File: src/rtl/regfile16x16_wb.sv
// 16x16 register file with a one-entry write-commit buffer, bypassed combinational
// reads, and a one-entry-per-cycle clear sweep controlled by a two-state FSM.
module regfile16x16_wb #(
  parameter int unsigned DATA_W  = 16,
  parameter int unsigned ADDR_W  = 4,
  parameter bit          R0_ZERO = 1'b1
) (
  input  logic              clk,
  input  logic              rst_n,
  input  logic              wr_valid,
  output logic              wr_ready,
  input  logic [ADDR_W-1:0] wr_addr,
  input  logic [DATA_W-1:0] wr_data,
  input  logic [ADDR_W-1:0] rd_addr_a,
  input  logic [ADDR_W-1:0] rd_addr_b,
  output logic [DATA_W-1:0] rd_data_a,
  output logic [DATA_W-1:0] rd_data_b,
  input  logic              clr_req,
  output logic              busy,
  output logic              clr_done
);

  localparam int unsigned DEPTH = 2**ADDR_W;

  typedef enum logic {IDLE, CLEAR} state_t;

  state_t            state, state_nxt;
  logic [ADDR_W-1:0] cnt, cnt_nxt;
  logic [DATA_W-1:0] mem [DEPTH];
  logic              pend_vld;
  logic [ADDR_W-1:0] pend_addr;
  logic [DATA_W-1:0] pend_data;
  logic              accept;
  logic              wr_zero;
  logic              last_idx;
  logic              clr_done_q;

  assign accept   = wr_valid && wr_ready;
  assign wr_zero  = R0_ZERO && (wr_addr == '0);
  assign last_idx = (cnt == '1);
  assign clr_done = clr_done_q;

  always_comb begin
    state_nxt = state;
    cnt_nxt   = cnt;
    wr_ready  = 1'b0;
    busy      = 1'b0;
    case (state)
      IDLE: begin
        wr_ready = 1'b1;
        if (clr_req) begin
          state_nxt = CLEAR;
          cnt_nxt   = '0;
        end
      end
      CLEAR: begin
        busy    = 1'b1;
        cnt_nxt = cnt + 1'b1;
        if (last_idx) state_nxt = IDLE;
      end
      default: state_nxt = IDLE;
    endcase
  end

  always_ff @(posedge clk or negedge rst_n) begin
    if (!rst_n) begin
      state      <= IDLE;
      cnt        <= '0;
      pend_vld   <= 1'b0;
      pend_addr  <= '0;
      pend_data  <= '0;
      clr_done_q <= 1'b0;
      for (int unsigned i = 0; i < DEPTH; i++) mem[i] <= '0;
    end else begin
      state      <= state_nxt;
      cnt        <= cnt_nxt;
      clr_done_q <= (state == CLEAR) && last_idx;
      // Discarded r0 writes complete the handshake but never load the buffer.
      if (accept && !wr_zero) begin
        pend_vld  <= 1'b1;
        pend_addr <= wr_addr;
        pend_data <= wr_data;
      end else begin
        pend_vld  <= 1'b0;
      end
      if (pend_vld) mem[pend_addr] <= pend_data;
      // Later assignment lets the sweep override a same-index commit.
      if (state == CLEAR) mem[cnt] <= '0;
    end
  end

  always_comb begin
    rd_data_a = mem[rd_addr_a];
    if (pend_vld && (pend_addr == rd_addr_a)) rd_data_a = pend_data;
    if (R0_ZERO && (rd_addr_a == '0)) rd_data_a = '0;
  end

  always_comb begin
    rd_data_b = mem[rd_addr_b];
    if (pend_vld && (pend_addr == rd_addr_b)) rd_data_b = pend_data;
    if (R0_ZERO && (rd_addr_b == '0)) rd_data_b = '0;
  end

endmodule

File: config.mk
export PLATFORM = ihp-sg13g2
export DESIGN_NAME = regfile16x16_wb
export DESIGN_NICKNAME = d
export VERILOG_FILES = /design/src/rtl/regfile16x16_wb.sv
export SDC_FILE = /design/constraint.sdc
export NUM_CORES = 1
export LEC_CHECK = 0
export ABC_AREA = 1
export BUFFER_PORTS_ARGS = -buffer_cell sg13g2_buf_2
export CORE_MARGIN = 24
export CORE_UTILIZATION = 44
export DETAILED_ROUTE_END_ITERATION = 10
export MAX_ROUTING_LAYER = Metal4
export PLACE_DENSITY = 0.61
export SLEW_MARGIN = 10
export SYNTH_ARGS = -nofsm -noshare
export SYNTH_HDL_FRONTEND = slang
export SYNTH_SLANG_ARGS = --single-unit
File: constraint.sdc
create_clock -name clk -period 1.15 [get_ports clk]
set_input_delay 0.0575 -clock clk [delete_from_list [all_inputs] [get_ports clk]]
set_output_delay 0.0575 -clock clk [all_outputs]
set_load 0.01 [all_outputs]
Yosys cells after proc, flatten, opt, wreduce, memory -nomap -nowiden:

Cells that the tools add are included.

* register bits: 283
* bits in latches: 0
* memories kept: 0
* bits of input ports: 32
* logic and storage cells: 76
* bits in writable memories: 0
* bits in read-only memories: 0

* $add $sub $neg: 1
* bitwise gates (word level): 7
* equal/unequal tests: 4
* reductions and logical operators: 11
* div/mod/pow operators: 0
* shift-type cells: 0
* mux-type cells: 25
* order comparisons: 6
* $mul: 0

Operators by type and width (count)
* 2-to-1 mux 256 bit: 2
* bitwise AND 256 bit: 1
* bitwise mux 256 bit: 1
* NOT 256 bit: 1
* 2-to-1 mux 16 bit: 10
* binary-select mux 16 bit (select 4 bit): 2
* demux 16 bit (select 4 bit): 2
* >= comparator 5 bit, second input constant: 4
* NOT 4 -> 5 bit: 4
* zero test 4 bit: 3
* less-than comparator 5 x 1 -> 1 bit, second input constant: 2
* == test 4 bit: 2
* case mux 4 bit (2 select lines): 1
* logical AND 1 bit: 7
* 2-to-1 mux 1 bit: 5
* adder 4 x 1 -> 4 bit, second input constant: 1
* == test 4 bit, second input constant: 1
* 2-to-1 mux 4 bit: 1
* != test 2 bit, second input constant: 1
* case mux 1 bit (2 select lines): 1
* zero test 1 bit: 1
* NOT 1 bit: 1

Depth between registers and ports, before layout:

Gate-level depths: netlist of run 1.

* depth after elaboration: 9
* gate-level depth with buffers: 11
* gate-level depth less buffers: 9

Worst setup path after synthesis of run 1:

Ideal clock, no wire load.

* kind: register to register
* start: register state
* end: register mem[102] in the netlist's numbering
* data required time: 1.027 ns
* slack: 0.170 ns
* library setup time: 0.123 ns
* cell stages (with the launch flop): 9
* buffers on the path: 3
* arrival time: 0.857 ns
* path through: dfrbpq_1 > buf_16 > inv_16 > nor3_2 > nand3_1 > buf_4 > buf_16 > o21ai_1 > a21oi_2

* word-level cells in the longest chain between the ends: 1

RTL lines
* start: declaration: line 27 `state_t state, state_nxt;`
* start signal: assignment: line 75 `state <= state_nxt;`
* 2-to-1 mux 256 bit: line 88 `if (state == CLEAR) mem[cnt] <= '0;`
* end signal: indexed assignment: line 86 `if (pend_vld) mem[pend_addr] <= pend_data;`
* end: declaration: line 29 `logic [DATA_W-1:0] mem [DEPTH];`

No other way between the ends.
A chain may end at the register's enable or synchronous reset.

Worst setup path after layout of run 1:

* start: register pend_addr[2]
* end: output port rd_data_a[5]

* word-level cells in the longest chain between the ends: 4

RTL lines
* start: declaration: line 31 `logic [ADDR_W-1:0] pend_addr;`
* start signal: assignment: line 81 `pend_addr <= wr_addr;`
* == test 4 bit: line 94 `if (pend_vld && (pend_addr == rd_addr_a)) rd_data_a = pend_data;`
* logical AND 1 bit: line 94
* 2-to-1 mux 16 bit: line 94
* 2-to-1 mux 16 bit: line 95 `if (R0_ZERO && (rd_addr_a == '0)) rd_data_a = '0;`
* end: declaration: line 16 `output logic [DATA_W-1:0] rd_data_a,`

No other way between the ends.

==> reports/summary.txt, run 1 <==
CRITICAL PATH
------------------------------------------------------------------------------------------------------
Worst setup path class                                                                    flop to primary output
Arrival time at the worst endpoint                                                             1.51 ns
Critical Path RT                                                                               1.09 ns
Crit. Startpoint                                                                          pend_addr[2]
Cell occurring most often along the worst timing path                                     sg13g2_buf_8
Worst path max stage delay                                                                     0.21 ns
Worst reg2reg path depth                                                                            11
Slowest cell on the critical path                                                         sg13g2_dfrbpq_2
Critical path launch point type                                                                   flop
Flop-to-flop setup slack                                                                      -0.07 ns
Worst flop-to-flop path endpoint                                                              mem[128]
Chain of cells forming the critical path                                                  xnor2_1 > nand2_1 > nor2_2 > nand2_2 > buf_8 > buf_8 > buf_8 > o21ai_1 > a21oi_2 > buf_2
Reg2reg start                                                                             pend_addr[1]
Crit-path max FO                                                                                     8
Crit. End Element                                                                         primary output

PLACED DESIGN
------------------------------------------------------------------------------------------------------
Cell area after placement                                                                 37,610 sq um
Total of buffers placed on input and output ports                                                   66
Final GP Congestion                                                                             0.6439
Detailed placer's ending HPWL                                                                74,590 um

GLOBAL ROUTING
------------------------------------------------------------------------------------------------------
Overall routing resource usage                                                                  15.32%
Global-route wire length before repair                                                      137,700 um
Overflow left after global routing                                                                   0
Vias in the first global route                                                                  18,390
Initial antenna violation count                                                                      0
Maximum number of pins on one net before global-route repair                                         9

FLOORPLAN
------------------------------------------------------------------------------------------------------
Std-Cell Rows                                                                                       74
Tapcells inserted                                                                                    0
Initial core utilization                                                                        44.45%
I/O pin cnt                                                                                         67
Total die area                                                                            109,200 sq um
Die width                                                                                     330.4 um
Core box area                                                                             78,950 sq um
Die Y-Extent                                                                                  330.4 um

FINAL LAYOUT
------------------------------------------------------------------------------------------------------
Commonest cells after routing, fill and taps aside                                        sg13g2_nand2_1, sg13g2_o21ai_1, sg13g2_a21oi_1, sg13g2_dfrbpq_1, sg13g2_inv_1
Filler cell count                                                                                4,439
Number of nets in the layout                                                                     3,098
Layout overhead on the synthesized area                                                         21.49%
Total inserted antenna cells                                                                         0
Share of post-route cells with drive strength above 1                                           19.84%
Finished Cell Area                                                                        42,630 sq um
Most frequent standard cell in the layout excluding fill and tap cells                    sg13g2_nand2_1

STA
------------------------------------------------------------------------------------------------------
Relative max-transition margin                                                                  88.32%
Maximum clock rate                                                                           638.8 MHz
Time the worst path needs with I/O delays and setup                                           1.565 ns
Final critical-path setup slack                                                             -0.4155 ns
Hold Violations, Final                                                                               0
Unrepaired setup endpoints after global routing                                                    yes
Final Setup Violations                                                                             129
Worst hold slack across all endpoints                                                        0.1668 ns
Number of max-fanout violations in the final report                                                  0
Setup clock skew after layout                                                              0.006639 ns
Setup tns final                                                                              -13.31 ns
Slew at the pin with the worst max-slew slack                                                0.2928 ns
Slew Limit Fails                                                                                     0
Tcrit/Tclk final                                                                                136.1%

CTS
------------------------------------------------------------------------------------------------------
Maximum count of clock buffers along a single path                                                   3
CTS HTree Levels                                                                                     3
Num Clock Sinks                                                                                    283
CTS tree                                                                                          done
Clk Tree Root Cell                                                                        sg13g2_buf_16
Clock buffers created by TritonCTS                                                                  45
Clock transition at the register clock pins on the worst setup and hold paths after CTS        0.02 ns
Skew-Pair Late Insertion Delay                                                                 0.28 ns

ROUTING
------------------------------------------------------------------------------------------------------
# DRC                                                                                                0
Vias per std cell                                                                                6.236
Mean routed wirelength per cell                                                               30.54 um
Via Count                                                                                       19,140
Wire length on Metal3                                                                        40,280 um
Metal2 Routed Length                                                                         45,890 um
Post-route antenna net violation count                                                               0
Routed Metal4 length                                                                           7562 um
Post-detailed-routing wire length                                                            93,730 um
Violation count after the first detailed-routing iteration                                       1,312
Number of iterations in the first detailed-routing pass                                              5

SYNTH
------------------------------------------------------------------------------------------------------
Post-synthesis sequential element count                                                            283
Cell area after technology mapping                                                        35,090 sq um
Sequential element share of the synthesized area                                                39.51%
Syn nets                                                                                         2,658
Post-Syn Area per Cell                                                                     13.36 sq um
Post-Synthesis Cells                                                                             2,626
Number of distinct standard cells referenced by the synthesized netlist                             28
Warnings from Yosys                                                                                  1

HOLD PATH
------------------------------------------------------------------------------------------------------
Classification of the worst-slack hold path                                               input pin to async pin

RUN STATUS
------------------------------------------------------------------------------------------------------
Result of the run                                                                         complete, but fails checks
Violated checks                                                                           negative setup slack

PWR
------------------------------------------------------------------------------------------------------
LEAKAGE                                                                                        2611 nW
Maximum VDD drop                                                                             0.02102 V
Ratio of total power to cell area                                                         880.7 nW/um^2

RUN
------------------------------------------------------------------------------------------------------
Max-cap check violation count                                                                        0

## stage by stage
stage | setup slack [ns] | utilization (%) | instances | power, mW
final | -0.4155 | 54.00 | 3069 | 37.55
after global routing | -0.5523 | 54.00 | 3069 | 39.06
after CTS | -0.4372 | 52.52 | 3063 | 37.20
after detailed placement | -0.2527 | 47.63 | 2968 | 27.40
after global placement | -0.2295 | 47.61 | 2966 | 27.21
after floorplan | 0.1701 | - | 2626 | 24.06
## report_power, final
part | internal, mW | switching, mW
combinational | 3.68 | 5.85
clock | 6.32 | 3.22
sequential | 17.1 | 1.38
total | 27.1 | 10.5
## flip-flops by register name, indices dropped and copies added, names as in the netlist
name,count
clr_done,1
cnt,4
mem,256
pend_addr,4
pend_data,16
pend_vld,1
state,1
## synthesized netlist by cell type, drive strengths merged
cell    count  area, sq um
nor3        7        114.3
nand3     112         1016
nand4       1        10.89
mux2       16        290.3
nor2      142         1056
dfrbpq    283        13860
a221oi      2        29.03
o21ai     328         2976
inv       284         1693
a21oi     375         3511
nor2b      38        352.0
buf       244         4342
xor2        3        43.55
nand2     788         5752
xnor2       2        29.03
nand2b      1        14.52
## repair_timing
action | in CTS | in global routing
setup buffers | 29 | 12
pin swaps | 27 | 22
hold endpoints to repair | 21 | 0
setup endpoints to repair | 232 | 285
gates resized for setup | 135 | 113
hold buffers | 21 | 0
## logic make-up (layout without fill, tap and decap cells)
logic type	after synthesis	in the layout	share of synthesized area, %
XOR/XNOR	5	5	0.2068
multiplexers	16	16	0.8273
AO/OA/AOI/OAI	705	705	18.57
AND/OR/NAND/NOR	1089	1089	23.70
flip-flops	283	283	39.51
buffers and inverters	528	971	17.20
## routing by layer
| layer | share of wire [%] | GRT usage (%) | vias up |
|---|---|---|---|
| Metal2 | 49 | 26.94 | 8861 |
| Metal1 | - | - | 9459 |
| Metal4 | 8.1 | 1.282 | 0 |
| Metal3 | 43 | 17.24 | 817 |
| Metal5 | 0 | - | - |
## final cells by class
| type | count | area [sq um] | area share [%] |
|---|---|---|---|
| clock buffer | 50 | 2268 | 5.320 |
| timing repair buffer | 637 | 9308 | 21.83 |
| multi-input combinational | 1815 | 15480 | 36.30 |
| inverter | 284 | 1707 | 4.005 |
| sequential | 283 | 13870 | 32.54 |
## critical path: cells and delay by family (launching register included)
kind	cells	cell delay [ns]
buffers and inverters	4	0.38
AND/OR/NAND/NOR	3	0.27
flip-flops	1	0.21
XOR/XNOR	1	0.19
AO/OA/AOI/OAI	2	0.17
## how the worst max path moves through the flow
stage / to / slack [ns]
after CTS: rd_data_a[14] / -0.44
after global placement: rd_data_a[6] / -0.23
final: rd_data_a[5] / -0.42
after global routing: rd_data_a[7] / -0.55
after floorplan: mem[102] / 0.17
after detailed placement: rd_data_b[7] / -0.25
No activity file was read; power rests on OpenSTA's default activity.
==> inputs of run 2 (changes only) <==
--- a/config.mk
+++ b/config.mk
@@ -8,10 +8,10 @@
 export ABC_AREA = 1
 export BUFFER_PORTS_ARGS = -buffer_cell sg13g2_buf_2
 export CORE_MARGIN = 24
-export CORE_UTILIZATION = 44
+export CORE_UTILIZATION = 35
 export DETAILED_ROUTE_END_ITERATION = 10
 export MAX_ROUTING_LAYER = Metal4
-export PLACE_DENSITY = 0.61
+export PLACE_DENSITY = 0.5
 export SLEW_MARGIN = 10
 export SYNTH_ARGS = -nofsm -noshare
 export SYNTH_HDL_FRONTEND = slang
==> run 2 against run 1 <==
Against the previous run:
- the flow still finishes with violations (negative setup slack)
- core utilization is 10 points lower
- die area up 22%
- clock power is 0.5% higher
- design area increased by 2.2%
- total power increased by 1.6%
- non-clock buffer count unchanged
- register-to-register slack is essentially flat
- critical path depth shrank 1
- final cell count is the same
- sequential share of layout area down 0.70 points
- largest power group unchanged
==> reports/summary.txt, run 2 (synthesis gave the netlist of run 1 again) <==
STA
------------------------------------------------------------------------------------------------------
Number of max-fanout violations in the final report                                                  0   unchanged
Worst hold slack across all endpoints                                                       0.02701 ns   was 0.1668 ns
Setup tns final                                                                              -11.52 ns   was -13.31 ns
Time the worst path needs with I/O delays and setup                                           1.420 ns   was 1.565 ns
Tcrit/Tclk final                                                                                123.5%   was 136.1%
Hold Violations, Final                                                                               0   unchanged
Final Setup Violations                                                                             234   was 129
Slew Limit Fails                                                                                     0   unchanged
Setup clock skew after layout                                                              0.009090 ns   was 0.006639 ns
Slew at the pin with the worst max-slew slack                                                0.4488 ns   was 0.2928 ns
Maximum clock rate                                                                           704.2 MHz   was 638.8 MHz
Final critical-path setup slack                                                             -0.2701 ns   was -0.4155 ns
Unrepaired setup endpoints after global routing                                                    yes   unchanged
Relative max-transition margin                                                                  82.10%   was 88.32%

CTS
------------------------------------------------------------------------------------------------------
Num Clock Sinks                                                                                    283   unchanged
Clock transition at the register clock pins on the worst setup and hold paths after CTS        0.02 ns   about the same
Clk Tree Root Cell                                                                        sg13g2_buf_16   unchanged
Skew-Pair Late Insertion Delay                                                                 0.28 ns   about the same
CTS HTree Levels                                                                                     3   unchanged
CTS tree                                                                                          done   unchanged
Maximum count of clock buffers along a single path                                                   3   unchanged
Clock buffers created by TritonCTS                                                                  45   unchanged

ROUTING
------------------------------------------------------------------------------------------------------
Post-detailed-routing wire length                                                           100,900 um   was 93,730 um
Routed Metal4 length                                                                           4026 um   was 7562 um
Wire length on Metal3                                                                        47,960 um   was 40,280 um
Vias per std cell                                                                                6.151   was 6.236
Violation count after the first detailed-routing iteration                                       1,233   was 1,312
Mean routed wirelength per cell                                                               32.89 um   was 30.54 um
Post-route antenna net violation count                                                               0   unchanged
Via Count                                                                                       18,880   was 19,140
Metal2 Routed Length                                                                         48,960 um   was 45,890 um
# DRC                                                                                                0   unchanged
Number of iterations in the first detailed-routing pass                                              5   unchanged

FINAL LAYOUT
------------------------------------------------------------------------------------------------------
Multi-input gate area                                                                     15,530 sq um   was 15,480 sq um
Most frequent standard cell in the layout excluding fill and tap cells                    sg13g2_nand2_1   unchanged
Share of post-route cells with drive strength above 1                                           20.36%   was 19.84%
Finished Cell Area                                                                        43,570 sq um   was 42,630 sq um
Number of flip-flops in the largest register                                                       256   unchanged
Total inserted antenna cells                                                                         0   unchanged
Layout overhead on the synthesized area                                                         24.15%   was 21.49%
Commonest cells after routing, fill and taps aside                                        sg13g2_nand2_1, sg13g2_o21ai_1, sg13g2_a21oi_1, sg13g2_dfrbpq_1, sg13g2_inv_1   unchanged
Number of nets in the layout                                                                     3,098   unchanged
Storage element area                                                                      13,870 sq um   unchanged
Post-layout utilization of the core                                                             43.90%   was 54.00%
Register with the highest flop count                                                               mem   unchanged
Registers with the most flip-flops                                                        mem x256, pend_data x16   unchanged
Filler cell count                                                                                6,105   was 4,439

RUN
------------------------------------------------------------------------------------------------------
Max-cap check violation count                                                                        0   unchanged

PWR
------------------------------------------------------------------------------------------------------
Switching component of the power                                                              10.84 mW   was 10.45 mW
Sw frac                                                                                         28.43%   was 27.84%
LEAKAGE                                                                                        3818 nW   was 2611 nW
Proportion of power drawn by flip-flops and latches                                              48.7%   was 49.2%
Internal portion of total power                                                               27.28 mW   was 27.09 mW
Share of power burned in the clock network                                                       25.2%   was 25.4%
Maximum VDD drop                                                                             0.05161 V   was 0.02102 V
Ratio of total power to cell area                                                         875.3 nW/um^2   was 880.7 nW/um^2
Combinational Power Share                                                                        26.1%   was 25.4%

PLACED DESIGN
------------------------------------------------------------------------------------------------------
Detailed placer's ending HPWL                                                                80,240 um   was 74,590 um
Final GP Congestion                                                                             0.6678   was 0.6439
Cell area after placement                                                                 38,360 sq um   was 37,610 sq um
Total of buffers placed on input and output ports                                                   66   unchanged

RUN STATUS
------------------------------------------------------------------------------------------------------
Result of the run                                                                         complete, but fails checks   unchanged
Violated checks                                                                           negative setup slack   unchanged

FLOORPLAN
------------------------------------------------------------------------------------------------------
Die width                                                                                     364.6 um   was 330.4 um
Initial core utilization                                                                        35.36%   was 44.45%
Core box area                                                                             99,240 sq um   was 78,950 sq um
Total die area                                                                            133,000 sq um   was 109,200 sq um
Std-Cell Rows                                                                                       83   was 74
I/O pin cnt                                                                                         67   unchanged
Tapcells inserted                                                                                    0   unchanged
Die Y-Extent                                                                                  364.6 um   was 330.4 um

CRITICAL PATH
------------------------------------------------------------------------------------------------------
Critical Path RT                                                                               1.09 ns   about the same
Arrival time at the worst endpoint                                                             1.36 ns   was 1.51 ns
Crit. End Element                                                                         primary output   unchanged
Crit-path max FO                                                                                     7   was 8
Critical path launch point type                                                                   flop   unchanged
Worst setup path class                                                                    flop to primary output   unchanged

GLOBAL ROUTING
------------------------------------------------------------------------------------------------------
Overflow left after global routing                                                                   0   unchanged
Initial antenna violation count                                                                      0   unchanged
Vias in the first global route                                                                  18,610   was 18,390
Maximum number of pins on one net before global-route repair                                         9   unchanged
Global-route wire length before repair                                                      144,300 um   was 137,700 um
Overall routing resource usage                                                                  13.38%   was 15.32%

HOLD PATH
------------------------------------------------------------------------------------------------------
Classification of the worst-slack hold path                                               input pin to flop   was input pin to async pin

run 2: timing repair:
| item | CTS | global route |
|---|---|---|
| endpoints found under the hold margin | 22 | 0 |
| hold buffers | 19 | 0 |
| gates resized for setup | 73 | 188 |
| setup buffers | 9 | 23 |
| setup endpoints to repair | 177 | 280 |
| pin swaps | 17 | 28 |
run 2: per-stage QoR:
stage | total power [mW] | instances | worst slack, ns
floorplan | 24.06 | 2626 | 0.1701
global route | 39.72 | 3069 | -0.3688
detailed placement | 28.11 | 2972 | -0.1691
global placement | 27.98 | 2972 | -0.1734
finish | 38.13 | 3069 | -0.2701
CTS | 37.83 | 3046 | -0.3211
run 2: worst paths after layout:
kind                              startpoint      endpoint  slack (ns)  depth (start not counted)
max in group asynchronous              rst_n       mem[95]        0.61                          4
worst min register to register       mem[59]       mem[59]        0.30                          2
worst max register to register  pend_addr[0]       mem[98]       -0.06                         11
min in group asynchronous              rst_n      mem[204]        0.14                          2
worst min-delay path              wr_addr[2]  pend_addr[2]        0.03                          3
worst max-delay path            pend_addr[3]  rd_data_b[4]       -0.27                          9
run 2: power by group through the flow:
stage / Sequential (mW) / Combinational (mW) / Clock [mW]
floorplan: 17.8 / 6.30 / 0
detailed placement: 18.7 / 9.43 / 0
finish: 18.6 / 9.96 / 9.60
global placement: 18.7 / 9.33 / 0
CTS: 18.6 / 9.63 / 9.64
global route: 18.8 / 10.9 / 10.0
run 2: critical path, stage by stage, from the launching register on:
cell             delay [ns]
sg13g2_dfrbpq_2        0.22
sg13g2_xnor2_1         0.11
sg13g2_nand2_1         0.08
sg13g2_nor2_2          0.06
sg13g2_nand2_2         0.12
sg13g2_buf_8           0.13
sg13g2_buf_8           0.08
sg13g2_o21ai_1         0.12
sg13g2_a21oi_2         0.06
sg13g2_buf_2           0.10
run 2: area by class of cell:
| cell class | instances | share of cell area [%] |
|---|---|---|
| Clock buffer | 50 | 5.206 |
| Multi-Input combinational cell | 1815 | 35.65 |
| Timing Repair Buffer | 637 | 23.42 |
| Inverter | 284 | 3.886 |
| Sequential cell | 283 | 31.84 |
run 2: metal layers:
metal / GRT usage [%] / vias to the layer above / share of wire (%)
Metal2: 22.26 / 8886 / 49
Metal1: - / 9476 / -
Metal4: 0.3474 / 0 / 4.0
Metal3: 16.68 / 515 / 48
Metal5: - / - / 0
==> inputs of run 3 (changes only) <==
--- a/config.mk
+++ b/config.mk
@@ -10,6 +10,7 @@
 export CORE_MARGIN = 24
 export CORE_UTILIZATION = 35
 export DETAILED_ROUTE_END_ITERATION = 10
+export HOLD_SLACK_MARGIN = 0.06
 export MAX_ROUTING_LAYER = Metal4
 export PLACE_DENSITY = 0.5
 export SLEW_MARGIN = 10
==> run 3 against run 2 <==
Against the previous run:
- the run still ends with negative setup slack unresolved
- first-iteration DRC count fell by 0.41%
- non-clock buffer count is 2 higher
- global-route usage about the same
- count of clock-buffer cells in the layout is the same
- register-to-register slack about the same
==> reports/summary.txt, run 3 (synthesis gave the netlist of run 1 again) <==
PWR
------------------------------------------------------------------------------------------------------
Maximum VDD drop                                                                             0.05137 V   was 0.05161 V
LEAKAGE                                                                                        3817 nW   was 3818 nW
Ratio of total power to cell area                                                         874.0 nW/um^2   was 875.3 nW/um^2

ROUTING
------------------------------------------------------------------------------------------------------
Routed Metal4 length                                                                           4370 um   was 4026 um
Vias per std cell                                                                                6.142   was 6.151
Wire length on Metal3                                                                        47,940 um   was 47,960 um
Violation count after the first detailed-routing iteration                                       1,228   was 1,233
Mean routed wirelength per cell                                                               32.89 um   about the same
Via Count                                                                                       18,860   was 18,880
Post-route antenna net violation count                                                               0   unchanged
Metal2 Routed Length                                                                         48,690 um   was 48,960 um
Post-detailed-routing wire length                                                           101,000 um   was 100,900 um
Number of iterations in the first detailed-routing pass                                              5   unchanged
# DRC                                                                                                0   unchanged
Highest metal layer with signal wires                                                           Metal4   unchanged

STA
------------------------------------------------------------------------------------------------------
Slew at the pin with the worst max-slew slack                                                0.4236 ns   was 0.4488 ns
Maximum clock rate                                                                           707.9 MHz   was 704.2 MHz
Tcrit/Tclk final                                                                                122.8%   was 123.5%
Unrepaired setup endpoints after global routing                                                    yes   unchanged
Final critical-path setup slack                                                             -0.2627 ns   was -0.2701 ns
Setup clock skew after layout                                                               0.01053 ns   was 0.009090 ns
Number of max-fanout violations in the final report                                                  0   unchanged
Hold Violations, Final                                                                               0   unchanged
Final Setup Violations                                                                             224   was 234
Worst hold slack across all endpoints                                                        0.1389 ns   was 0.02701 ns
Slew Limit Fails                                                                                     0   unchanged
Time the worst path needs with I/O delays and setup                                           1.413 ns   was 1.420 ns
Relative max-transition margin                                                                  83.11%   was 82.10%

CTS
------------------------------------------------------------------------------------------------------
CTS tree                                                                                          done   unchanged
Maximum count of clock buffers along a single path                                                   3   unchanged
CTS HTree Levels                                                                                     3   unchanged
Clk Tree Root Cell                                                                        sg13g2_buf_16   unchanged
Skew-Pair Late Insertion Delay                                                                 0.29 ns   was 0.28 ns
Clock transition at the register clock pins on the worst setup and hold paths after CTS        0.03 ns   was 0.02 ns
Clock buffers created by TritonCTS                                                                  45   unchanged
Num Clock Sinks                                                                                    283   unchanged

PLACED DESIGN
------------------------------------------------------------------------------------------------------
Final GP Congestion                                                                             0.6678   unchanged
Pre-CTS worst setup slack                                                                   -0.1691 ns   unchanged
Detailed placer's ending HPWL                                                                80,240 um   unchanged
Total of buffers placed on input and output ports                                                   66   unchanged

RUN STATUS
------------------------------------------------------------------------------------------------------
Violated checks                                                                           negative setup slack   unchanged
Result of the run                                                                         complete, but fails checks   unchanged

CRITICAL PATH
------------------------------------------------------------------------------------------------------
Crit. End Element                                                                         primary output   unchanged
Reg2reg start                                                                             pend_addr[0]   unchanged
Critical path launch point type                                                                   flop   unchanged
Crit-path max FO                                                                                     7   unchanged
Arrival time at the worst endpoint                                                             1.36 ns   about the same
Worst flop-to-flop path endpoint                                                               mem[47]   was mem[98]
Flop-to-flop setup slack                                                                      -0.07 ns   was -0.06 ns
Critical Path RT                                                                               1.09 ns   about the same
Worst setup path class                                                                    flop to primary output   unchanged
Worst reg2reg path depth                                                                            11   unchanged

FLOORPLAN
------------------------------------------------------------------------------------------------------
Tapcells inserted                                                                                    0   unchanged
Total die area                                                                            133,000 sq um   unchanged
Core box area                                                                             99,240 sq um   unchanged
Initial core utilization                                                                        35.36%   unchanged
Die width                                                                                     364.6 um   unchanged
Die Y-Extent                                                                                  364.6 um   unchanged
I/O pin cnt                                                                                         67   unchanged
Std-Cell Rows                                                                                       83   unchanged

FINAL LAYOUT
------------------------------------------------------------------------------------------------------
Registers with the most flip-flops                                                        mem x256, pend_data x16   unchanged
Total inserted antenna cells                                                                         0   unchanged
Most frequent standard cell in the layout excluding fill and tap cells                    sg13g2_nand2_1   unchanged
Share of post-route cells with drive strength above 1                                           20.35%   was 20.36%
Post-layout utilization of the core                                                             43.93%   was 43.90%
Number of nets in the layout                                                                     3,100   was 3,098
Layout overhead on the synthesized area                                                         24.24%   was 24.15%
Register with the highest flop count                                                               mem   unchanged
Number of flip-flops in the largest register                                                       256   unchanged
Commonest cells after routing, fill and taps aside                                        sg13g2_nand2_1, sg13g2_o21ai_1, sg13g2_a21oi_1, sg13g2_dfrbpq_1, sg13g2_inv_1   unchanged

GLOBAL ROUTING
------------------------------------------------------------------------------------------------------
Global-route wire length before repair                                                      144,300 um   about the same
Initial antenna violation count                                                                      0   unchanged
Overall routing resource usage                                                                  13.38%   about the same
Maximum number of pins on one net before global-route repair                                         9   unchanged
Overflow left after global routing                                                                   0   unchanged
Vias in the first global route                                                                  18,600   was 18,610

HOLD PATH
------------------------------------------------------------------------------------------------------
Classification of the worst-slack hold path                                               input pin to async pin   was input pin to flop

RUN
------------------------------------------------------------------------------------------------------
Max-cap check violation count                                                                        0   unchanged

run 3: cell count changes in the layout (fill, tap and decap cells not counted):
| cell | change |
|---|---|
| sg13g2_dlygate4sd3_1 | +2 |
run 3: power breakdown:
part | switching (mW) | total [mW] | internal [mW]
clock | 3.27 | 9.60 | 6.32
sequential | 1.48 | 18.6 | 17.1
combinational | 6.06 | 9.94 | 3.88
total | 10.8 | 38.1 | 27.3
run 3: area by class of cell:
type,count,area (sq um)
fillers,6104,55640
multi-input cells,1815,15530
flip-flops and latches,283,13870
repair buffers,639,10240
clock buffers,50,2268
inverters,284,1693
run 3: timing repair:
action                                  CTS  global route
gates resized for setup                  73           188
setup buffers                             9            23
endpoints found under the hold margin    25             0
pin swaps                                17            28
hold buffers                             21             0
endpoints found under the setup margin  177           280
run 3: layer usage:
| metal | vias to the layer above | track usage, % |
|---|---|---|
| Metal5 | - | - |
| Metal4 | 0 | 0.3474 |
| Metal3 | 521 | 16.68 |
| Metal2 | 8866 | 22.28 |
| Metal1 | 9476 | - |
run 3: critical path: stages (launching register included):
cell and delay [ns]:
sg13g2_dfrbpq_2 0.22, sg13g2_xnor2_1 0.11, sg13g2_nand2_1 0.08, sg13g2_nor2_2 0.06, sg13g2_nand2_2 0.12, sg13g2_buf_8 0.13
sg13g2_buf_8 0.08, sg13g2_o21ai_1 0.12, sg13g2_a21oi_2 0.06, sg13g2_buf_2 0.09
run 3: through the flow:
step / TNS (ns) / total power [mW] / area [sq um] / std cells
2_1_floorplan: 0 / 24.06 / 35090 / 2626
3_3_place_gp: -5.039 / 27.98 / 38360 / 2972
3_5_place_dp: -6.772 / 28.11 / 38360 / 2972
4_1_cts: -8.713 / 37.84 / 41460 / 3048
5_1_grt: -31.84 / 39.72 / 43600 / 3071
6_report: -11.41 / 38.11 / 43600 / 3071
run 3: how the worst max path moves through the flow:
stage / startpoint / endpoint / slack, ns
3_3_place_gp: rd_addr_b[0] / rd_data_b[7] / -0.17
2_1_floorplan: state / mem[102] / 0.17
5_1_grt: pend_addr[0] / rd_data_a[14] / -0.37
6_report: pend_addr[3] / rd_data_b[4] / -0.26
3_5_place_dp: rd_addr_b[0] / rd_data_b[15] / -0.17
4_1_cts: pend_addr[3] / rd_data_b[1] / -0.32
